## src/rtl/io_input_stage.sv

```systemverilog
// Board input stage: 2-flop synchronizer, per-bit debounce, and optional sticky
// rising-edge flags with read-to-clear and irq (enabled by `define IO_EDGE_CAPTURE_EN).
module io_input_stage #(
  parameter int DB_CYCLES = 4,
  parameter int CNT_W     = 16
) (
  input  logic        clk,
  input  logic        rst,
  input  logic [15:0] pins,
  input  logic        rd_strobe,
  output logic [31:0] entradas,
  output logic        irq
);

  localparam logic [CNT_W-1:0] LP_LAST = CNT_W'(DB_CYCLES - 1);
  localparam logic [CNT_W-1:0] LP_ONE  = CNT_W'(1);

  logic [15:0]      r_s1;
  logic [15:0]      r_s2;
  logic [15:0]      r_stable;
  logic [CNT_W-1:0] r_cnt [16];

  logic [15:0]      w_stable_nxt;
  logic [CNT_W-1:0] w_cnt_nxt [16];

  // The counter runs only while s2 disagrees with the stable level; any return
  // to the stable value restarts it from zero.
  always_comb begin
    w_stable_nxt = r_stable;
    for (int i = 0; i < 16; i++) begin
      w_cnt_nxt[i] = '0;
      if (r_s2[i] != r_stable[i]) begin
        if (r_cnt[i] == LP_LAST) begin
          w_stable_nxt[i] = r_s2[i];
        end else begin
          w_cnt_nxt[i] = r_cnt[i] + LP_ONE;
        end
      end
    end
  end

  always_ff @(posedge clk) begin
    if (rst) begin
      r_s1     <= '0;
      r_s2     <= '0;
      r_stable <= '0;
      for (int i = 0; i < 16; i++) begin
        r_cnt[i] <= '0;
      end
    end else begin
      r_s1     <= pins;
      r_s2     <= r_s1;
      r_stable <= w_stable_nxt;
      for (int i = 0; i < 16; i++) begin
        r_cnt[i] <= w_cnt_nxt[i];
      end
    end
  end

`ifdef IO_EDGE_CAPTURE_EN
  logic [15:0] r_flags;
  logic [15:0] w_rise;

  assign w_rise = w_stable_nxt & ~r_stable;

  // A rise on the same edge as a read wins for that bit only.
  always_ff @(posedge clk) begin
    if (rst) begin
      r_flags <= '0;
    end else begin
      r_flags <= (rd_strobe ? 16'h0000 : r_flags) | w_rise;
    end
  end

  assign entradas = {r_flags, r_stable};
  assign irq      = |r_flags;
`else
  logic w_unused_rd;
  assign w_unused_rd = rd_strobe;
  assign entradas    = {16'h0000, r_stable};
  assign irq         = 1'b0;
`endif

endmodule

```

## config.mk

```make
export PLATFORM = asap7
export DESIGN_NAME = io_input_stage
export DESIGN_NICKNAME = d
export VERILOG_FILES = /design/src/rtl/io_input_stage.sv
export SDC_FILE = /design/constraint.sdc
export NUM_CORES = 1
export LEC_CHECK = 0
export ABC_CLOCK_PERIOD_IN_PS = 240
export BUFFER_PORTS_ARGS = -buffer_cell BUFx2_ASAP7_75t_R
export CAP_MARGIN = 20
export CORE_MARGIN = 2.5
export CORE_UTILIZATION = 50
export CORNER = BC
export CTS_CLUSTER_DIAMETER = 8
export DETAILED_ROUTE_END_ITERATION = 10
export PLACE_DENSITY_LB_ADDON = 0.15
export SYNTH_ARGS = -nofsm -noshare
export SYNTH_HDL_FRONTEND = slang
export SYNTH_SLANG_ARGS = --single-unit
```

## constraint.sdc

```tcl
# times in ps, capacitances in fF
create_clock -name clk -period 240 [get_ports clk]
set_clock_uncertainty 5 [all_clocks]
set_input_delay 60 -clock clk [delete_from_list [all_inputs] [get_ports clk]]
set_output_delay 60 -clock clk [all_outputs]
set_load 2 [all_outputs]
```

==> summary.md, run 1 <==
| Metric | Value |
|---|---|
| Status | `finished clean` |
| Max VDD drop | `5.932 mV` |
| Drt wl/cell | `1.811 µm` |
| Slew margin rel. | `79.61%` |
| Pleak | `132.5 nW` |
| Sinks on Clock Net | `304` |
| Antenna cells | `0` |
| RePlAce Congestion | `0.5388` |
| Commonest cells after routing, fill and taps aside | `DFFHQNx1 (304), AND3x1 (162), OR3x1 (99)` |
| Vias in the first global route | `10960` |
| Hold Path Class | `in2reg` |
| Tot GR Track Use | `5.621%` |
| Synthesized area per cell | `0.1440 µm²` |
| Req. time, crit path | `175 ps` |
| Final hold viol count | `0` |
| DR vias | `11820` |
| Number of distinct library cells after synthesis | `31` |
| Mapped Cells | `1347` |
| Post-detail-place hpwl | `1953 µm` |
| Layout area overhead | `9.178%` |
| Period utilisation layout | `88.17%` |
| Critical Path End | `entradas[4]` |
| Cells on worst reg2reg path | `5` |
| Via/cell ratio | `7.380` |
| Rows | `72` |
| CP Capture Type | `primary output` |
| Setup TNS | `0 ps` |
| F_max | `4725 MHz` |
| Remaining global-route overflow | `0` |
| Cell type with the largest total area after synthesis | `DFFHQNx1` |
| I/O Pins | `52` |
| Unrepaired setup endpoints after global routing | `false` |
| Final wirelength | `2902 µm` |
| Tmin final | `211.6 ps` |
| Most common cell after layout, fill and taps aside | `DFFHQNx1` |
| CTS root buffer | `BUFx4` |
| Maximum number of pins on one net before global-route repair | `21` |
| Syn Std Cell Area | `194.0 µm²` |
| Fill cell count | `1860` |
| Setup crit start kind | `register` |
| Maximum Capacitance Violations | `0` |
| DRC | `0` |
| IO buf count | `33` |
| Setup Viol. Count Final | `0` |
| WP data arrival | `147 ps` |
| Clock latency on the worst-skew pair | `72 ps` |
| 1st-iter DRT viols | `310` |
| Router iterations before antenna repair | `5` |
| Clock-pin slew on the worst setup and hold paths | `12 ps` |
| Die extent in y | `24.70 µm` |
| Final nets | `1450` |
| CTS buffer count | `38` |
| Multi-input gate area | `97.48 µm²` |
| Post-CTS Setup Repair Bufs | `0` |
| Share of the synthesized area in the top cell type | `45.70%` |
| PwrDens | `18230 nW/µm²` |
| CP startpoint | `r_stable[4]` |
| Starting Density | `50.76%` |
| Crit path kind | `reg2out` |
| Reg2reg start | `r_cnt[1][119]` |
| CTS tree | `done` |
| Antenna-violating nets left | `0` |
| Crit Path Max Fanout | `2` |
| Max Root-Sink Buffers | `3` |
| Register area share after synthesis | `45.70%` |
| Yosys synthesis warning count | `1` |
| Share of cells above drive strength 1 | `28.46%` |
| Slew Viols, Final | `0` |
| Fin util | `55.42%` |
| Top post-synthesis cells by area | `DFFHQNx1 (46%), AND3x1 (7.3%), OAI21x1 (5.2%), OR3x1 (4.5%), XOR2x2 (4.1%)` |
| Global-route wire length before repair | `4867 µm` |
| #FFs+latches synth | `304` |
| FF-to-FF End | `r_cnt[1][113]` |
| Slew of the pin with the lowest slew margin | `65.24 ps` |
| FF-to-FF setup slack | `30 ps` |
| DIE WIDTH | `24.70 µm` |
| H-tree levels | `2` |
| Die footprint | `609.8 µm²` |
| Register area | `88.65 µm²` |
| Core footprint | `382.1 µm²` |
[repair_timing]
action / 4_1_cts / 5_1_grt
hold buffers: 16 / 13
hold endpoints to repair: 16 / 13
resized for setup: 0 / 0
setup endpoints to repair: 0 / 0
[cell type report]
cell class / instances / share of cell area [%]
Clock buffer: 66 / 5.095
Clock inverter: 1 / 0.03443
Inverter: 42 / 0.8675
Multi-Input combinational cell: 927 / 46.03
Sequential cell: 304 / 41.86
Tap cell: 144 / 1.983
Tie cell: 17 / 0.3511
Timing Repair Buffer: 101 / 3.773
[where the power goes]
part / internal, mW / leakage [nW] / switching, mW
Combinational: 0.0387 / 73.1 / 0.0391
Sequential: 1.92 / 50.0 / 0.0112
Clock: 1.15 / 9.42 / 0.701
Total: 3.11 / 133 / 0.751
[worst min-delay path by stage]
stage	start	end	slack [ps]	cells past startpoint
3_3_place_gp	r_s1[7]	r_s2[7]	28	1
2_1_floorplan	r_s1[0]	r_s2[0]	28	1
6_report	pins[9]	r_s1[9]	7	3
4_1_cts	pins[3]	r_s1[3]	0.6	3
5_1_grt	pins[9]	r_s1[9]	0.05	3
3_5_place_dp	r_s1[5]	r_s2[5]	28	1
[cell families after synthesis]
kind of cell    synth area share (%)
compound gates                 10.58
flops                          45.70
buf+inv                        4.014
other cells                  0.02255
simple gates                   33.64
xor+xnor                       6.036
[metrics by stage]
| stage | cells | area [µm²] | hold WS (ps) | setup WS (ps) | power, mW |
|---|---|---|---|---|---|
| 6_report | 1602 | 211.8 | 6.980 | 28.38 | 3.861 |
| 5_1_grt | 1602 | 211.8 | 0.05029 | 15.67 | 3.963 |
| 4_1_cts | 1589 | 210.8 | 0.5862 | 21.07 | 3.889 |
| 3_5_place_dp | 1506 | 198.8 | 28.05 | 28.76 | 2.062 |
| 3_3_place_gp | 1506 | 198.8 | 27.93 | 28.54 | 2.062 |
| 2_1_floorplan | 1363 | 194.7 | 27.83 | 37.92 | 2.053 |
[worst max-delay path, cell delays in order (launching register included)]
cell and delay (ps):
DFFHQNx1 40, INVx1 16, BUFx2 19
[Yosys cell counts (all sizes together)]
cell type and n:
AND4 48, NOR2 35, NOR3 12, INV 42, AND2 89, OA31 1
NAND3 16, OAI21 86, TIELO 1, OA21 3, AO31 4, AND3 163
OR4 56, OR5 32, DFFHQN 304, OA211 34, AO21 26, OR3 99
NAND2 81, BUF 73, AND5 17, XOR2 49, AOI211 16, OR2 36
XNOR2 24
[sequential cells by signal, indices dropped and copies added, names as in the netlist]
name      cells
r_s1         16
r_s2         16
r_stable     16
r_cnt       256
[routing by layer]
metal	GRT usage, %	wire, µm
M2	13.30	1274
M3	10.75	1363
M4	2.012	184
M5	1.338	80
M6	0	0
M7	0	0
Note: power is estimated with default switching activity, not from simulation.
==> run 2: changes to the inputs <==
- GPL_TIMING_DRIVEN: unset -> 0
- RECOVER_POWER: unset -> 100
==> run 2 against run 1 <==
Sequential share of layout area grew 0.20 points; highest routed layer unchanged; critical endpoint is now r_cnt[1][12]; combinational power grew 5.7%; clock-buffer cell count shrank 7; first-iteration DRC count grew 1.9%.
==> summary.md, run 2 (same netlist as run 1, synthesis figures left out) <==
| Metric | Value |
|---|---|
| CP Buf/Inv Count | `1 (-1)` |
| Tot GR Track Use | `5.976% (+0.36 points)` |
| Global-route wire length before repair | `5092 µm (+4.6%)` |
| Antenna-violating nets left | `0 (unchanged)` |
| DIE WIDTH | `24.70 µm (unchanged)` |
| Router iterations before antenna repair | `4 (-1)` |
| Via/cell ratio | `7.371 (-0.13%)` |
| F_max | `4543 MHz (-3.9%)` |
| Count of cells resized by post-cts repair | `0 (unchanged)` |
| Hold EP | `r_s1[9]` |
| Crit Path Max Fanout | `10 (+8)` |
| Pleak | `131.6 nW (-0.68%)` |
| RePlAce Congestion | `0.5302 (-1.6%)` |
| Unrepaired setup endpoints after global routing | `false` |
| Crit path kind | `reg2reg` |
| Status | `finished clean` |
| Slew of the pin with the lowest slew margin | `62.85 ps (-2.385 ps)` |
| Rows | `72 (unchanged)` |
| Final nets | `1479 (+2.0%)` |
| Hold wc startpoint | `pins[9]` |
| 1st-iter DRT viols | `316 (+1.9%)` |
| Sequence of cells on the critical path | `AND4x1 > AND5x1 > AOI211x1 > BUFx2 > AND2x2` |
| DP Area | `201.2 µm² (+1.2%)` |
| Cells on worst reg2reg path | `5 (unchanged)` |
| Post-detail-place hpwl | `2113 µm (+8.2%)` |
| Setup TNS | `0 ps (unchanged)` |
| Highest cell delay on the worst timing path | `52 ps (+13 ps)` |
| Antenna cells | `0 (unchanged)` |
| Reg with most FFs | `r_cnt` |
| Commonest cells after routing, fill and taps aside | `DFFHQNx1 (304), AND3x1 (162), BUFx2 (138)` |
| Req. time, crit path | `301 ps (+126 ps)` |
| Max VDD drop | `5.320 mV (-10%)` |
| I/O Pins | `52 (unchanged)` |
| Setup Viol. Count Final | `0 (unchanged)` |
| Design area | `210.7 µm² (-0.48%)` |
| Maximum number of pins on one net before global-route repair | `11 (-48%)` |
| Layout area overhead | `8.652%` |
| Tot Pwr | `3.552 mW (-8.0%)` |
| Die footprint | `609.8 µm² (unchanged)` |
| Period utilisation layout | `91.71% (+3.5 points)` |
| Drt wl/cell | `1.877 µm (+3.6%)` |
| Tmin final | `220.1 ps (+8.482 ps)` |
| Die extent in y | `24.70 µm (unchanged)` |
| Remaining global-route overflow | `0 (unchanged)` |
| Slew margin rel. | `80.36% (+0.75 points)` |
| Max FFs per register | `256 (unchanged)` |
| CTS buffer count | `38 (unchanged)` |
| Reg2reg start | `r_cnt[1][7]` |
| Post-CTS Setup Repair Bufs | `0 (unchanged)` |
| CTS tree | `done` |
| Share of cells above drive strength 1 | `29.34% (+0.88 points)` |
| Clock-pin slew on the worst setup and hold paths | `11 ps (about the same)` |
| DRC | `0 (unchanged)` |
| CTS Hold Buffers Added | `19 (+3)` |
| CP Capture Type | `register` |
| H-tree levels | `2 (unchanged)` |
| DR vias | `11960 (+1.2%)` |
| Max Root-Sink Buffers | `3 (unchanged)` |
| Sinks on Clock Net | `304 (unchanged)` |
| Fin util | `55.15% (-0.27 points)` |
| Multi-input gate area | `97.13 µm² (-0.36%)` |
| Hold Path Class | `in2reg` |
| Maximum Capacitance Violations | `0 (unchanged)` |
| Most common cell after layout, fill and taps aside | `DFFHQNx1` |
| Vias in the first global route | `11110 (+1.4%)` |
| Hold depth | `3 (unchanged)` |
| FF-to-FF setup slack | `20 ps (-10 ps)` |
| Core footprint | `382.1 µm² (unchanged)` |
| IO buf count | `32 (-3.0%)` |
| Slew Viols, Final | `0 (unchanged)` |
| CTS root buffer | `BUFx4` |
| Setup crit start kind | `register` |
| FF-to-FF End | `r_cnt[1][12]` |
| PwrDens | `16850 nW/µm² (-7.6%)` |
| Final hold viol count | `0 (unchanged)` |
| WP data arrival | `281 ps (+135 ps)` |
| Final wirelength | `3046 µm (+5.0%)` |
| Register area | `88.65 µm² (unchanged)` |
| Fill cell count | `1910 (+2.7%)` |
| Starting Density | `50.76% (unchanged)` |
| Top Family by Delay on Critical Path | `simple AND/OR/NAND/NOR gates` |
| Clock latency on the worst-skew pair | `73 ps (about the same)` |
| Cell type of the slowest stage on the worst timing path | `DFFHQNx1` |
==> run 2: changes by cell type in the layout (fill, tap and decap cells not counted) <==
cell	change
BUFx6f	+1
BUFx12	-8
BUFx2	+69
AND5x2	-2
AND5x1	+2
BUFx4f	-2
INVx3	-1
BUFx3	-37
BUFx24	-1
==> run 2: final cells by class <==
cell class                      instances  share of cell area [%]
Inverter                               42                  0.8717
Tap cell                              144                   1.993
Tie cell                               17                  0.3528
Clock buffer                           59                   4.054
Sequential cell                       304                   42.06
Multi-Input combinational cell        927                   46.09
Timing Repair Buffer                   57                   1.972
Buffer                                 73                   2.601
==> run 2: per-stage QoR <==
step                worst slack, ps  cells  hold WS [ps]
floorplan                     37.92   1363         27.83
global placement              5.705   1539         28.04
detailed placement            5.501   1539         28.02
CTS                           23.92   1617       0.05199
global route                  12.14   1623        0.6027
finish                        19.90   1623         7.300
==> run 2: layer usage <==
metal | up-vias | GRT usage (%) | wire, µm
M7 | - | 0 | 0
M1 | 5021 | - | -
M6 | 0 | 0 | 0
M4 | 85 | 1.905 | 204
M2 | 6490 | 14.04 | 1316
M3 | 367 | 11.58 | 1445
M5 | 0 | 1.577 | 80
==> run 2: power by group <==
part / leakage, nW / internal (mW) / total [mW] / switching [mW]
registers: 50.0 / 1.93 / 1.94 / 0.0110
clock network: 7.09 / 0.869 / 1.53 / 0.665
logic: 74.5 / 0.0399 / 0.0822 / 0.0422
total: 132 / 2.83 / 3.55 / 0.718
==> run 2: how the worst max path moves through the flow <==
stage / from / endpoint / slack [ps] / cells past startpoint
finish: r_cnt[1][7] / r_cnt[1][12] / 20 / 5
CTS: r_stable[4] / entradas[4] / 24 / 2
detailed placement: rst / r_cnt[0][123] / 6 / 5
global route: r_cnt[1][57] / r_cnt[1][49] / 12 / 6
global placement: rst / r_cnt[1][8] / 6 / 5
floorplan: r_cnt[0][32] / r_cnt[0][39] / 38 / 6
==> run 2: worst register-to-register path, stage delays in order (launching register included) <==
cell,delay (ps)
DFFHQNx1,52
AND4x1,27
AND5x1,37
AOI211x1,36
BUFx2,36
AND2x2,22
